===== src/rtl/stim_pkg.sv =====
// Shared types, constants and width helpers for the magnetometer stimulus generator.
package stim_pkg;

   typedef enum logic [1:0] {
      MODE_FIXED = 2'd0,
      MODE_RAMP  = 2'd1,
      MODE_LFSR  = 2'd2,
      MODE_HOLD  = 2'd3
   } mode_e;

   typedef enum logic {
      ST_IDLE = 1'b0,
      ST_RUN  = 1'b1
   } state_e;

   localparam logic [15:0] SYNC_WORD_DEF = 16'hAAA2;
   localparam logic [7:0]  FRAME_ID_DEF  = 8'h4D;
   localparam logic [15:0] FIXED_BASE    = 16'hAAAA;
   localparam logic [15:0] LFSR_SEED     = 16'hACE1;
   // Fibonacci taps for x^16+x^14+x^13+x^11+1 in right-shift form (bits 0,2,3,5)
   localparam logic [15:0] LFSR_TAPS     = 16'h002D;
   localparam logic [15:0] ERR_SAT       = 16'hFFFF;

   function automatic int unsigned frame_w(input int unsigned ch, input int unsigned sw,
                                           input int unsigned tsw);
      return 32 + ch * sw + tsw;
   endfunction

   function automatic int unsigned frame_bytes(input int unsigned ch, input int unsigned sw,
                                               input int unsigned tsw);
      return frame_w(ch, sw, tsw) / 8;
   endfunction

   function automatic logic [15:0] lfsr_step(input logic [15:0] s);
      return {^(s & LFSR_TAPS), s[15:1]};
   endfunction

   function automatic logic [15:0] rotl16(input logic [15:0] s, input int unsigned n);
      logic [31:0] w;
      w = {s, s} << (n % 16);
      return w[31:16];
   endfunction

endpackage


===== src/rtl/readback_checker.sv =====
// Compares SRAM readback bytes against the current frame, MSB byte first,
// tracking the expected byte index and a saturating mismatch count.
module readback_checker
   import stim_pkg::*;
#(
   parameter int unsigned FRAME_W = 104,
   parameter int unsigned PTR_W   = 4
) (
   input  logic               i_clk,
   input  logic               i_rst,
   input  logic [FRAME_W-1:0] i_frame,
   input  logic               i_frame_load,
   input  logic [7:0]         i_d_read,
   input  logic               i_d_valid,
   input  logic               i_err_clr,
   output logic [PTR_W-1:0]   o_byte_ptr,
   output logic [15:0]        o_err_count
);

   localparam int unsigned FRAME_BYTES = FRAME_W / 8;
   localparam logic [PTR_W-1:0] LAST_PTR = PTR_W'(FRAME_BYTES - 1);

   logic [PTR_W-1:0] r_ptr;
   logic [15:0]      r_err;
   logic [7:0]       w_sel;
   logic             w_mismatch;

   always_comb begin
      w_sel = '0;
      for (int unsigned i = 0; i < FRAME_BYTES; i++) begin
         if (r_ptr == PTR_W'(i)) w_sel = i_frame[FRAME_W-1-8*i -: 8];
      end
   end

   assign w_mismatch = i_d_valid && (w_sel != i_d_read);

   // A frame load restarts the pointer; the compare in that cycle still sees the old frame.
   always_ff @(posedge i_clk or posedge i_rst) begin
      if (i_rst) begin
         r_ptr <= '0;
      end else if (i_frame_load) begin
         r_ptr <= '0;
      end else if (i_d_valid) begin
         r_ptr <= (r_ptr == LAST_PTR) ? '0 : r_ptr + 1'b1;
      end
   end

   always_ff @(posedge i_clk or posedge i_rst) begin
      if (i_rst) begin
         r_err <= '0;
      end else if (i_err_clr) begin
         r_err <= '0;
      end else if (w_mismatch && (r_err != ERR_SAT)) begin
         r_err <= r_err + 1'b1;
      end
   end

   assign o_byte_ptr  = r_ptr;
   assign o_err_count = r_err;

endmodule


===== src/rtl/mag_stim_gen.sv =====
// Magnetometer/Geiger stimulus generator: framed multi-channel records, byte-request
// pacing, emulated Geiger square wave and SRAM readback checking.
module mag_stim_gen
   import stim_pkg::*;
#(
   parameter int unsigned MAG_CHANNELS = 3,
   parameter int unsigned SAMPLE_W     = 16,
   parameter int unsigned TS_W         = 24,
   parameter int unsigned FRAME_PERIOD = 10,
   parameter int unsigned BYTE_PERIOD  = 32,
   parameter int unsigned GEIG_DIV     = 1,
   parameter logic [15:0] SYNC_WORD    = SYNC_WORD_DEF,
   parameter logic [7:0]  FRAME_ID     = FRAME_ID_DEF
) (
   input  logic                                                     CLK,
   input  logic                                                     RESET,
   input  logic                                                     ENABLE,
   input  logic [1:0]                                               MODE,
   input  logic [TS_W-1:0]                                          TIMESTAMP,
   input  logic [7:0]                                               D_READ,
   input  logic                                                     D_VALID,
   input  logic                                                     ERR_CLR,
   output logic [frame_w(MAG_CHANNELS, SAMPLE_W, TS_W)-1:0]         MAG_DATA,
   output logic                                                     MAG_VALID,
   output logic                                                     GEIG_COUNTS,
   output logic                                                     NEXT_BYTE,
   output logic [15:0]                                              ERR_COUNT,
   output logic [$clog2(frame_bytes(MAG_CHANNELS, SAMPLE_W, TS_W))-1:0] BYTE_PTR
);

   localparam int unsigned FRAME_W = frame_w(MAG_CHANNELS, SAMPLE_W, TS_W);
   localparam int unsigned PTR_W   = $clog2(frame_bytes(MAG_CHANNELS, SAMPLE_W, TS_W));
   localparam int unsigned FCNT_W  = $clog2(FRAME_PERIOD);
   localparam int unsigned BCNT_W  = $clog2(BYTE_PERIOD);
   localparam int unsigned GCNT_W  = (GEIG_DIV > 1) ? $clog2(GEIG_DIV) : 1;
   localparam int unsigned CH_W    = MAG_CHANNELS * SAMPLE_W;

   state_e r_state, w_state_nxt;
   logic   w_active;

   logic [FCNT_W-1:0]   r_fcnt;
   logic [BCNT_W-1:0]   r_bcnt;
   logic [GCNT_W-1:0]   r_gcnt;
   logic                w_frame_tc, w_byte_tc, w_geig_tc, w_load;

   logic [7:0]          r_seq;
   logic [SAMPLE_W-1:0] r_base;
   logic [15:0]         r_lfsr;
   logic [SAMPLE_W-1:0] r_samp     [MAG_CHANNELS];
   logic [SAMPLE_W-1:0] w_samp_nxt [MAG_CHANNELS];
   logic [15:0]         w_fixed    [MAG_CHANNELS];
   logic [15:0]         w_rot      [MAG_CHANNELS];
   logic [CH_W-1:0]     w_chans;
   logic [FRAME_W-1:0]  w_frame_nxt;

   logic [FRAME_W-1:0]  r_mag_data;
   logic                r_mag_valid, r_next_byte, r_geig;

   always_ff @(posedge CLK or posedge RESET) begin
      if (RESET) r_state <= ST_IDLE;
      else       r_state <= w_state_nxt;
   end

   // The entry edge itself is not a RUN clock, so counters start from 0 on the first RUN edge.
   always_comb begin
      w_state_nxt = r_state;
      w_active    = 1'b0;
      case (r_state)
         ST_IDLE: if (ENABLE) w_state_nxt = ST_RUN;
         ST_RUN: begin
            if (!ENABLE) w_state_nxt = ST_IDLE;
            else         w_active    = 1'b1;
         end
         default: w_state_nxt = ST_IDLE;
      endcase
   end

   assign w_frame_tc = (r_fcnt == FCNT_W'(FRAME_PERIOD - 1));
   assign w_byte_tc  = (r_bcnt == BCNT_W'(BYTE_PERIOD - 1));
   assign w_geig_tc  = (r_gcnt == GCNT_W'(GEIG_DIV - 1));
   assign w_load     = w_active && w_frame_tc;

   always_ff @(posedge CLK or posedge RESET) begin
      if (RESET) begin
         r_fcnt <= '0;
         r_bcnt <= '0;
         r_gcnt <= '0;
      end else if (!w_active) begin
         r_fcnt <= '0;
         r_bcnt <= '0;
         r_gcnt <= '0;
      end else begin
         r_fcnt <= w_frame_tc ? '0 : r_fcnt + 1'b1;
         r_bcnt <= w_byte_tc  ? '0 : r_bcnt + 1'b1;
         r_gcnt <= w_geig_tc  ? '0 : r_gcnt + 1'b1;
      end
   end

   always_comb begin
      for (int unsigned c = 0; c < MAG_CHANNELS; c++) begin
         w_fixed[c]    = FIXED_BASE ^ 16'(c);
         w_rot[c]      = rotl16(r_lfsr, c);
         w_samp_nxt[c] = r_samp[c];
         case (mode_e'(MODE))
            MODE_FIXED: w_samp_nxt[c] = w_fixed[c][SAMPLE_W-1:0];
            MODE_RAMP:  w_samp_nxt[c] = r_base + SAMPLE_W'(c);
            MODE_LFSR:  w_samp_nxt[c] = w_rot[c][SAMPLE_W-1:0];
            default:    w_samp_nxt[c] = r_samp[c];
         endcase
      end
   end

   always_comb begin
      w_chans = '0;
      for (int unsigned c = 0; c < MAG_CHANNELS; c++) begin
         w_chans[c*SAMPLE_W +: SAMPLE_W] = w_samp_nxt[c];
      end
   end

   assign w_frame_nxt = {SYNC_WORD, r_seq, w_chans, TIMESTAMP, FRAME_ID};

   always_ff @(posedge CLK or posedge RESET) begin
      if (RESET) begin
         r_mag_data <= '0;
         r_seq      <= '0;
         r_base     <= '0;
         r_lfsr     <= LFSR_SEED;
         r_samp     <= '{default: '0};
      end else if (w_load) begin
         r_mag_data <= w_frame_nxt;
         r_seq      <= r_seq + 1'b1;
         r_samp     <= w_samp_nxt;
         if (mode_e'(MODE) == MODE_RAMP) r_base <= r_base + 1'b1;
         if (mode_e'(MODE) == MODE_LFSR) r_lfsr <= lfsr_step(r_lfsr);
      end
   end

   always_ff @(posedge CLK or posedge RESET) begin
      if (RESET) begin
         r_mag_valid <= 1'b0;
         r_next_byte <= 1'b0;
         r_geig      <= 1'b0;
      end else begin
         r_mag_valid <= w_load;
         r_next_byte <= w_active && w_byte_tc;
         if (w_active && w_geig_tc) r_geig <= ~r_geig;
      end
   end

   readback_checker #(
      .FRAME_W (FRAME_W),
      .PTR_W   (PTR_W)
   ) u_checker (
      .i_clk        (CLK),
      .i_rst        (RESET),
      .i_frame      (r_mag_data),
      .i_frame_load (w_load),
      .i_d_read     (D_READ),
      .i_d_valid    (D_VALID),
      .i_err_clr    (ERR_CLR),
      .o_byte_ptr   (BYTE_PTR),
      .o_err_count  (ERR_COUNT)
   );

   assign MAG_DATA    = r_mag_data;
   assign MAG_VALID   = r_mag_valid;
   assign NEXT_BYTE   = r_next_byte;
   assign GEIG_COUNTS = r_geig;

endmodule


===== config.mk =====
export PLATFORM = asap7
export DESIGN_NAME = mag_stim_gen
export DESIGN_NICKNAME = d
export VERILOG_FILES = /design/src/rtl/stim_pkg.sv /design/src/rtl/readback_checker.sv /design/src/rtl/mag_stim_gen.sv
export SDC_FILE = /design/constraint.sdc
export NUM_CORES = 1
export LEC_CHECK = 0
export ABC_AREA = 1
export ABC_CLOCK_PERIOD_IN_PS = 1025
export BUFFER_PORTS_ARGS = -buffer_cell BUFx2_ASAP7_75t_R
export CAP_MARGIN = 10
export CORE_MARGIN = 0.75
export CORE_UTILIZATION = 38
export CORNER = TC
export CTS_CLUSTER_SIZE = 25
export DETAILED_ROUTE_END_ITERATION = 12
export GPL_TIMING_DRIVEN = 1
export HOLD_SLACK_MARGIN = 6.0
export PLACE_DENSITY = 0.61
export REMOVE_ABC_BUFFERS = 1
export SLEW_MARGIN = 20
export SYNTH_ARGS = -nofsm -noshare
export SYNTH_HDL_FRONTEND = slang
export SYNTH_SLANG_ARGS = --single-unit

===== constraint.sdc =====
# times in ps, capacitances in fF
create_clock -name CLK -period 1025 [get_ports CLK]
set_clock_uncertainty 10 [all_clocks]
set_input_delay 205 -clock CLK [delete_from_list [all_inputs] [get_ports CLK]]
set_output_delay 205 -clock CLK [all_outputs]
set_load 10 [all_outputs]

==> run metrics, run 1 <==
H-tree levels=4; post_cts resized=0; cells taking the most area after synthesis=DFFASRHQNx1, NOR2x1, AO21x1; critical path's largest stage delay=116 ps; DR WL M4=291 um; Num CTS Buffers=17; largest family of logic cells by synthesized area=simple AND/OR/NAND/NOR gates; port buffer count=152; M3 routed WL=1790 um; critical path data required time=1081 ps; CP Class=reg2reg; Final Hold Viols=0; clock buffer depth=2; die height=21.6 um; Rows=74; area share of the largest cell type after synthesis=38.2%; routed via count=10400; ant diodes=0; Unique masters post-synth=43; Max-slew headroom=22.2%; Critical Path End Type=flip-flop; post-synthesis simple-gate area fraction=33.4%; Critical-path top delay cell=DFFASRHQNx1; Synth Register Bits=154; detail-routed via count per cell=6.71; Placed Cells=1519; DPL Wire Length=2790 um; Pwr Total=0.000565 W; Mapped Cells=1113; status=complete, no violations; Static Leak=124 nW; CP cell instances=NOR2x2 > NAND3x1 > NAND2x1 > NOR2x1 > NAND2x1 > NOR3x1 > NOR2x1 > NAND2x1 > NOR2x1 > AOI21x1 > OAI21x1 > NAND2x2; DRT M2 WL=1400 um; post-route design area=176 sq um; remaining antenna violation count=0; R2R Setup Slk=449 ps; fin. max-slew vios=0; most frequent cell after synthesis=INVx1; Finished Layout Cells=1551; fill cell count=2082; largest net degree at the start of global routing=90; unrepaired setup endpoints after global routing=no; crit path DAT=631 ps; worst skew pair latency=88 ps; Area Growth Syn to Fin=15.0%; Min-Delay Path Class=reg2reg; Core ar.=400 sq um; Initial Utilization=38.2%; Primary FF master, synth=DFFASRHQNx1; Compound-Gate Fraction of Synth Area=15.0%; share of layout cells above drive strength 1=25.2%; Routability Congestion=0.578; nets=1429; FMAX=1740 MHz; yosys warns=1; XOR/XNOR Fraction of Synth Area=3.43%; Die Width=21.6 um; Synth Area per Inst=0.137 sq um; cell taking the most area after synthesis=DFFASRHQNx1; min Tclk post-route=576 ps; Worst Tran Pin Value=249 ps; Hold Buf Count CTS=0; count of final setup violators=0; Adder-Cell Fraction of Synth Area=0%; Max Cap Viol=0; first-pass GRT wire length=5370 um; Top-Level Pins=166; clock sink count=154; Die ar.=465 sq um; Tcrit/Tclk final=56.1%; Residual DRC=0; DR iter-0 viols=232; CTS tree=built; WL per Instance=2.31 um; gr ovfl total=0; Cell Area, Placed=170 sq um; Clk pin slew, worst setup/hold paths=19 ps; Routed WL=3590 um; sequential-to-total area share from yosys stat=38.2%; Synth top cells by count=INVx1, DFFASRHQNx1, NOR2x1; Pwr per Cell Area=3220 nW/um^2; CP Launch Type=flip-flop; Max VDD drop=1.55 mV; post-synthesis cell area=153 sq um; GRT Resource Usage Total=9.48%; vias in the first global route=9529; clock root buffer=BUFx4; setup tns final=0 ps; peak fanout along the critical path=17; first-pass iteration count of the detailed router=4; ys async rst share=100%; Setup Fix Bufs, Post-CTS=0
## per-stage QoR
stage / utilization (%) / hold WS, ps / worst slack [ps]
finish: 43.9 / 47.7 / 449
global route: 43.9 / 49.9 / 428
CTS: 43.9 / 48.1 / 450
detailed placement: 42.5 / 48.4 / 407
global placement: 42.5 / 48.3 / 411
floorplan: - / 45.7 / -18.3
## cell usage in the layout, fill, tap and decap left out, types with 22 or more instances in the layout
master and n:
INVx1 180, DFFASRHQNx1 154, TIEHIx1 154, BUFx2 154, NOR2x1 138, AO21x1 107
NAND2x1 106, NAND3x1 46, AND3x1 37, OAI21x1 32, OA21x2 26, NAND2x2 25
XOR2x2 24, NAND3x2 22
## final cells by class
| type | instances | area (sq um) | area share [%] |
|---|---|---|---|
| Tie cell | 167 | 7.30 | 4.16 |
| Inverter | 191 | 8.84 | 5.03 |
| Clock buffer | 19 | 3.51 | 2.00 |
| Multi-Input combinational cell | 700 | 79.3 | 45.1 |
| Timing Repair Buffer | 159 | 11.8 | 6.72 |
| Clock inverter | 13 | 2.22 | 1.26 |
| Tap cell | 148 | 4.32 | 2.46 |
| Sequential cell | 154 | 58.4 | 33.2 |
## worst paths after layout
check | start | cells past startpoint | to
setup / recovery | u_checker.o_byte_ptr[2]$_DFFE_PP0P_ | 12 | u_checker.o_err_count[8]$_DFFE_PP0P_
hold / removal | r_samp[43]$_DFFE_PP0P_ | 1 | r_samp[43]$_DFFE_PP0P_
setup reg to reg | u_checker.o_byte_ptr[2]$_DFFE_PP0P_ | 12 | u_checker.o_err_count[8]$_DFFE_PP0P_
hold reg to reg | r_samp[43]$_DFFE_PP0P_ | 1 | r_samp[43]$_DFFE_PP0P_
max in group asynchronous | RESET | 3 | r_lfsr[0]$_DFFE_PP1P_
min in group asynchronous | RESET | 2 | r_bcnt[0]$_DFF_PP0_
## where the power goes
group,leakage (nW),switching (W),internal (W),total (W)
registers,26.6,0.0000164,0.000144,0.000160
logic,90.4,0.000172,0.0000747,0.000247
clock network,6.86,0.0000797,0.0000782,0.000158
total,124,0.000268,0.000297,0.000565
## metal layers
metal	GRT usage (%)	part of all wire (%)	vias to the layer above
M5	2.23	2.7	0
M1	-	-	3859
M4	2.31	8.1	137
M7	0	0	-
M3	19.3	50	559
M2	22.5	39	5859
M6	0	0	0
## cells by family (layout without fill, tap and decap cells)
family                    after synthesis  in the layout
AOI/OAI and AO/OA                     220            220
xor gates and xnor gates               32             32
buffers and inverters                 257            382
DFF                                   154            154
other                                   2            167
and+or+nand+nor                       448            448
## flip-flops by register name, indices dropped and copies added, names as in the netlist
register	flops
r_lfsr	16
r_samp	45
r_bcnt	5
r_fcnt	4
r_state	1
u_checker.o_byte_ptr	4
GEIG_COUNTS	1
r_seq	8
MAG_DATA	36
u_checker.o_err_count	16
MAG_VALID	1
r_base	16
NEXT_BYTE	1
## critical path, delay by kind of cell (launching register included)
family / cells / cell delay [ps]
simple gates: 10 / 297
compound gates: 2 / 110
flops: 1 / 116
No activity file was read; power rests on OpenSTA's default activity.
==> inputs of run 2 (changes only) <==
- ABC_CLOCK_PERIOD_IN_PS: 1025 -> 560
- clock period: 1025 -> 560 ps (I/O delays scaled with it)
==> run 2 against run 1 <==
Net effect: sequential cell count stayed put; register-to-register slack worse by 370 ps; first-iteration DRC count is 47% higher; worst hold slack worse by 28 ps; power is 87% higher; clock-buffer cell count is 2 higher; critical path type unchanged.
==> run metrics, run 2 (synthesis results as in run 1) <==
clock sink count=154 (unchanged); post_cts resized=0 (unchanged); DPL Wire Length=2840 um (+1.8%); Residual DRC=0 (unchanged); gr ovfl total=0 (unchanged); fin. max-slew vios=0 (unchanged); Final Core Density=44.4% (+0.48 points); CTS tree=built; count of final setup violators=0 (unchanged); hold_sp=ENABLE; commonest non-fill, non-tap cells in the layout=INVx1, DFFASRHQNx1, TIEHIx1; detail-routed via count per cell=6.76 (+0.75%); critical path data required time=616 ps (-464 ps); unrepaired setup endpoints after global routing=no; Area Growth Syn to Fin=16.2%; worst reg2reg path startpoint=u_checker.o_byte_ptr[2]$_DFFE_PP0P_; port buffer count=152 (unchanged); FF-to-FF path depth=15 (+3); CP cell instances=NOR2x2 > BUFx10 > NAND3x1 > NAND2x1 > NOR2x1 > NAND2x1 > INVx1 > AOI21x1 > NOR2x1 > NAND2x1 > NOR2x1 > AOI21x1 > BUFx6f > OAI21x1 > NAND2x2; Critical-path top delay cell=DFFASRHQNx1; Initial Utilization=38.2% (unchanged); Final Hold Viols=0 (unchanged); worst hold path depth=1 (unchanged); register area=58.4 sq um (unchanged); Num CTS Buffers=17 (unchanged); commonest non-fill, non-tap cell in the layout=INVx1; Hold EP=r_state$_DFF_PP0_; R2R Path End=u_checker.o_err_count[1]$_DFFE_PP0P_; die height=21.6 um (unchanged); Routed WL=3580 um (-0.28%); share of layout cells above drive strength 1=26.1% (+0.95 points); peak fanout along the critical path=13 (-4); min Tclk post-route=485 ps (-90.3 ps); Die Width=21.6 um (unchanged); Min Hold Slack=19.3 ps (-28.4 ps); Core ar.=400 sq um (unchanged); Worst Tran Pin Value=197 ps (-51.9 ps); first-pass iteration count of the detailed router=4 (unchanged); worst skew pair latency=89 ps (about the same); Clk pin slew, worst setup/hold paths=17 ps (-2 ps); Max-slew headroom=38.4% (+16 points); H-tree levels=4 (unchanged); R2R Setup Slk=75 ps (-375 ps); Die ar.=465 sq um (unchanged); Top reg by flops=r_samp; FMAX=2060 MHz (+19%); Routability Congestion=0.600 (+3.8%); Pwr per Cell Area=5940 nW/um^2 (+85%); Max Cap Viol=0 (unchanged); max reg flops=45 (unchanged); Min-Delay Path Class=in2reg; nets=1447 (+1.3%); Rows=74 (unchanged); routed via count=10600 (+1.9%); Hold Buf Count CTS=0 (unchanged); fill cell count=2064 (-0.86%); Tcrit/Tclk final=86.6% (+30 points); vias in the first global route=9358 (-1.8%); Top-Level Pins=166 (unchanged); GRT Resource Usage Total=9.44% (-0.038 points); critical path's largest stage delay=97 ps (-20 ps); Setup Fix Bufs, Post-CTS=0 (unchanged); multi-input logic area=79.3 sq um (unchanged); clock root buffer=BUFx4; crit path DAT=541 ps (-90 ps); clock buffer depth=2 (unchanged); setup tns final=0 ps (unchanged); Max VDD drop=2.27 mV (+47%); Static Leak=128 nW (+3.5%); Critical Path End Type=flip-flop; CP Class=reg2reg; status=complete, no violations; largest net degree at the start of global routing=68 (-24%); first-pass GRT wire length=5350 um (-0.35%); DR iter-0 viols=341 (+47%); WL per Instance=2.28 um (-1.4%); setup ws final=74.8 ps (-375 ps); ant diodes=0 (unchanged); CP Launch Type=flip-flop; pre-CTS setup slack=77.1 ps (-330 ps); remaining antenna violation count=0 (unchanged)
==> run 2: cell count changes in the layout (fill, tap and decap cells not counted) <==
cell / delta
CKINVDCx5p33: +1
BUFx6f: +7
BUFx2: -1
CKINVDCx6p67: -3
INVx6: -1
INVx3: +1
BUFx3: +9
BUFx8: +2
BUFx10: +3
==> run 2: power by group <==
group | switching [W] | internal, W
combinational | 0.000327 | 0.000149
sequential | 0.0000214 | 0.000264
clock | 0.000139 | 0.000156
total | 0.000487 | 0.000569
==> run 2: how the worst max path moves through the flow <==
stage                     slack, ps  depth (start not counted)                              endpoint                           startpoint
after floorplan                -423                         12  u_checker.o_err_count[0]$_DFFE_PP0P_              MAG_DATA[6]$_DFFE_PP0P_
after global placement           81                         15  u_checker.o_err_count[1]$_DFFE_PP0P_  u_checker.o_byte_ptr[3]$_DFFE_PP0P_
after detailed placement         77                         15  u_checker.o_err_count[3]$_DFFE_PP0P_  u_checker.o_byte_ptr[0]$_DFFE_PP0P_
after CTS                        75                         15  u_checker.o_err_count[1]$_DFFE_PP0P_  u_checker.o_byte_ptr[0]$_DFFE_PP0P_
after global routing             59                         15  u_checker.o_err_count[6]$_DFFE_PP0P_  u_checker.o_byte_ptr[0]$_DFFE_PP0P_
final                            75                         15  u_checker.o_err_count[1]$_DFFE_PP0P_  u_checker.o_byte_ptr[2]$_DFFE_PP0P_
==> run 2: cell type report <==
| cell class | instances | area share [%] |
|---|---|---|
| inverter | 191 | 4.97 |
| clock buffer | 21 | 2.25 |
| timing repair buffer | 177 | 7.90 |
| tie | 167 | 4.11 |
| tap | 148 | 2.43 |
| sequential | 154 | 32.9 |
| multi-input combinational | 700 | 44.7 |
| clock inverter | 11 | 0.813 |
==> run 2: through the flow <==
stage / std cells / total power, W / instance area [sq um]
after global placement: 1537 / 0.000766 / 172
after detailed placement: 1537 / 0.000767 / 172
after global routing: 1569 / 0.00109 / 178
after floorplan: 1212 / 0.000686 / 154
after CTS: 1569 / 0.00106 / 178
final: 1569 / 0.00106 / 178
==> run 2: critical path: cells and delay by family (launching register included) <==
family	cells	cell delay (ps)
simple gates	9	175
flops	1	97
buf+inv	3	96
compound gates	3	75
==> run 2: layer usage <==
layer / wire [um] / vias up / GRT usage (%) / part of all wire (%)
M7: 0 / - / 0 / 0
M6: 0 / 0 / 0 / 0
M5: 130 / 0 / 2.76 / 3.6
M4: 240 / 134 / 2.01 / 6.7
M3: 1800 / 542 / 19.4 / 50
M2: 1400 / 6044 / 21.9 / 39
M1: - / 3894 / - / -
==> inputs of run 3 (changes only) <==
- ABC_CLOCK_PERIOD_IN_PS: 560 -> 480
- clock period: 560 -> 480 ps (I/O delays scaled with it)
==> run 3 against run 2 <==
Net effect: clock power up 26%; routed wire length rose by 1.2%; via count shrank 0.79%; global-route usage is 0.17 points higher; sequential cell count is the same.
==> run metrics, run 3 (synthesis results as in run 1) <==
Max VDD drop=4.24 mV (+87%); worst skew pair latency=88 ps (about the same); multi-input logic area=79.3 sq um (unchanged); Static Leak=129 nW (+0.67%); Seq pwr share=25.7% (-1.3 points); WL per Instance=2.30 um (+0.98%); CP Launch Point=u_checker.o_byte_ptr[2]$_DFFE_PP0P_; Worst Tran Pin Value=182 ps (-15.5 ps); Top reg by flops=r_samp; family with the most delay on the worst path=simple AND/OR/NAND/NOR gates; remaining antenna violation count=0 (unchanged); fin. max-slew vios=0 (unchanged); Power Internal=0.000699 W (+23%); Min Hold Slack=11.4 ps (-7.85 ps); routed via count=10500 (-0.79%); Tcrit/Tclk final=95.4% (+8.8 points); Finished Layout Cells=1572 (+0.19%); Buf/Inv on CP=5 (+2); unrepaired setup endpoints after global routing=no; CTS tree=built; Die ar.=465 sq um (unchanged); CP Launch Type=flip-flop; max reg flops=45 (unchanged); CP Class=reg2reg; Die Width=21.6 um (unchanged); ant diodes=0 (unchanged); detail-routed via count per cell=6.70 (-0.98%); Top-Level Pins=166 (unchanged); DPL Wire Length=2860 um (+0.77%); R2R Path End=u_checker.o_err_count[6]$_DFFE_PP0P_; critical path data required time=536 ps (-80 ps); H-tree levels=4 (unchanged); Pwr per Cell Area=7090 nW/um^2 (+19%); clock buffer depth=2 (unchanged); clock power share=29.5% (+1.6 points); first-pass iteration count of the detailed router=4 (unchanged); Num CTS Buffers=17 (unchanged); port buffer count=152 (unchanged); R2R Setup Slk=22 ps (-53 ps); worst reg2reg path startpoint=u_checker.o_byte_ptr[2]$_DFFE_PP0P_; FMAX=2180 MHz (+6.0%); register area=58.4 sq um (unchanged); Routability Congestion=0.588 (-1.9%); FF-to-FF path depth=17 (+2); Area Growth Syn to Fin=16.4%; Psw=0.000561 W (+15%); DR iter-0 viols=205 (-40%); largest net degree at the start of global routing=75 (+10%); first-pass GRT wire length=5450 um (+1.7%); commonest non-fill, non-tap cells in the layout=INVx1, DFFASRHQNx1, TIEHIx1; gr ovfl total=0 (unchanged); GRT Resource Usage Total=9.61% (+0.17 points); share of layout cells above drive strength 1=26.3% (+0.16 points); Max Cap Viol=0 (unchanged); Setup crit end=u_checker.o_err_count[6]$_DFFE_PP0P_; min Tclk post-route=458 ps (-27.3 ps); die height=21.6 um (unchanged); CP cell instances=BUFx3 > INVx11 > NOR2x2 > BUFx3 > NAND3x1 > NAND2x1 > NOR2x1 > NAND2x1 > INVx1 > AOI21x1 > NOR2x1 > NAND2x1 > NOR2x1 > AOI21x1 > BUFx3 > OAI21x1 > NAND2x2; Gate power share=44.9% (-0.2 points); nets=1451 (+0.28%); clock root buffer=BUFx4; commonest non-fill, non-tap cell in the layout=INVx1; Sw Share=44.5% (-1.6 points); count of final setup violators=0 (unchanged); Critical Path End Type=flip-flop; fill cell count=2106 (+2.0%); critical path's largest stage delay=54 ps (-42 ps); Stages on worst setup path=17 (+2); Residual DRC=0 (unchanged); Min-Delay Path Class=in2async; Clk pin slew, worst setup/hold paths=16 ps (about the same); peak fanout along the critical path=15 (+2); Max-slew headroom=43.3% (+4.8 points); Critical-path top delay cell=DFFASRHQNx1; Placed Cells=1539 (+0.13%); Routed WL=3620 um (+1.2%); clock sink count=154 (unchanged); crit path DAT=514 ps (-27 ps); Core ar.=400 sq um (unchanged); vias in the first global route=9503 (+1.5%); Initial Utilization=38.2% (unchanged); Rows=74 (unchanged); status=complete, no violations; Final Hold Viols=0 (unchanged)
-- run 3: worst register-to-register path: stages, from the launching register on --
cell and delay (ps):
DFFASRHQNx1 54, BUFx3 36, INVx11 16, NOR2x2 33, BUFx3 44, NAND3x1 17
NAND2x1 22, NOR2x1 15, NAND2x1 22, INVx1 15, AOI21x1 15, NOR2x1 13
NAND2x1 13, NOR2x1 17, AOI21x1 14, BUFx3 40, OAI21x1 27, NAND2x2 17
-- run 3: power groups by stage --
stage / clock [W] / combinational [W] / sequential, W
after floorplan: 0 / 0.000453 / 0.000347
after global placement: 0 / 0.000560 / 0.000332
after detailed placement: 0 / 0.000562 / 0.000332
after CTS: 0.000377 / 0.000563 / 0.000325
after global routing: 0.000387 / 0.000588 / 0.000324
final: 0.000371 / 0.000565 / 0.000323
-- run 3: metal layers --
metal	GRT usage [%]	wire length [um]
M2	22.1	1380
M3	20.2	1860
M4	2.29	267
M5	2.19	108
M6	0	0
M7	0	0
-- run 3: cell type report --
cell class	count	area share, %
Multi-Input combinational cell	700	44.6
Sequential cell	154	32.8
Timing Repair Buffer	181	7.98
Inverter	191	4.97
Tie cell	167	4.11
Clock buffer	25	2.78
Tap cell	148	2.43
Clock inverter	6	0.312
-- run 3: repair_timing --
item | in CTS | in global routing
gates resized for setup | 0 | 0
setup buffers | 0 | 1
hold endpoints to repair | 1 | 0
hold buffers | 1 | 0
endpoints found under the setup margin | 0 | 5
-- run 3: worst min-delay path by stage --
| stage | from | endpoint | slack (ps) | cells after the start |
|---|---|---|---|---|
| detailed placement | r_samp[19]$_DFFE_PP0P_ | r_samp[19]$_DFFE_PP0P_ | 48 | 1 |
| CTS | RESET | r_fcnt[0]$_DFF_PP0_ | 9 | 2 |
| floorplan | u_checker.o_err_count[15]$_DFFE_PP0P_ | u_checker.o_err_count[15]$_DFFE_PP0P_ | 46 | 1 |
| global placement | r_samp[33]$_DFFE_PP0P_ | r_samp[33]$_DFFE_PP0P_ | 48 | 1 |
| global route | RESET | r_state$_DFF_PP0_ | 6 | 2 |
| finish | RESET | r_state$_DFF_PP0_ | 11 | 2 |
-- run 3: through the flow --
step	setup WS [ps]	TNS (ps)	instance area [sq um]	power (W)	util, %
2_1_floorplan	-503	-40297	154	0.000800	-
3_3_place_gp	27.5	0	172	0.000892	43.0
3_5_place_dp	21.0	0	172	0.000894	43.0
4_1_cts	20.0	0	178	0.00127	44.4
5_1_grt	3.85	0	178	0.00130	44.4
6_report	22.1	0	178	0.00126	44.4
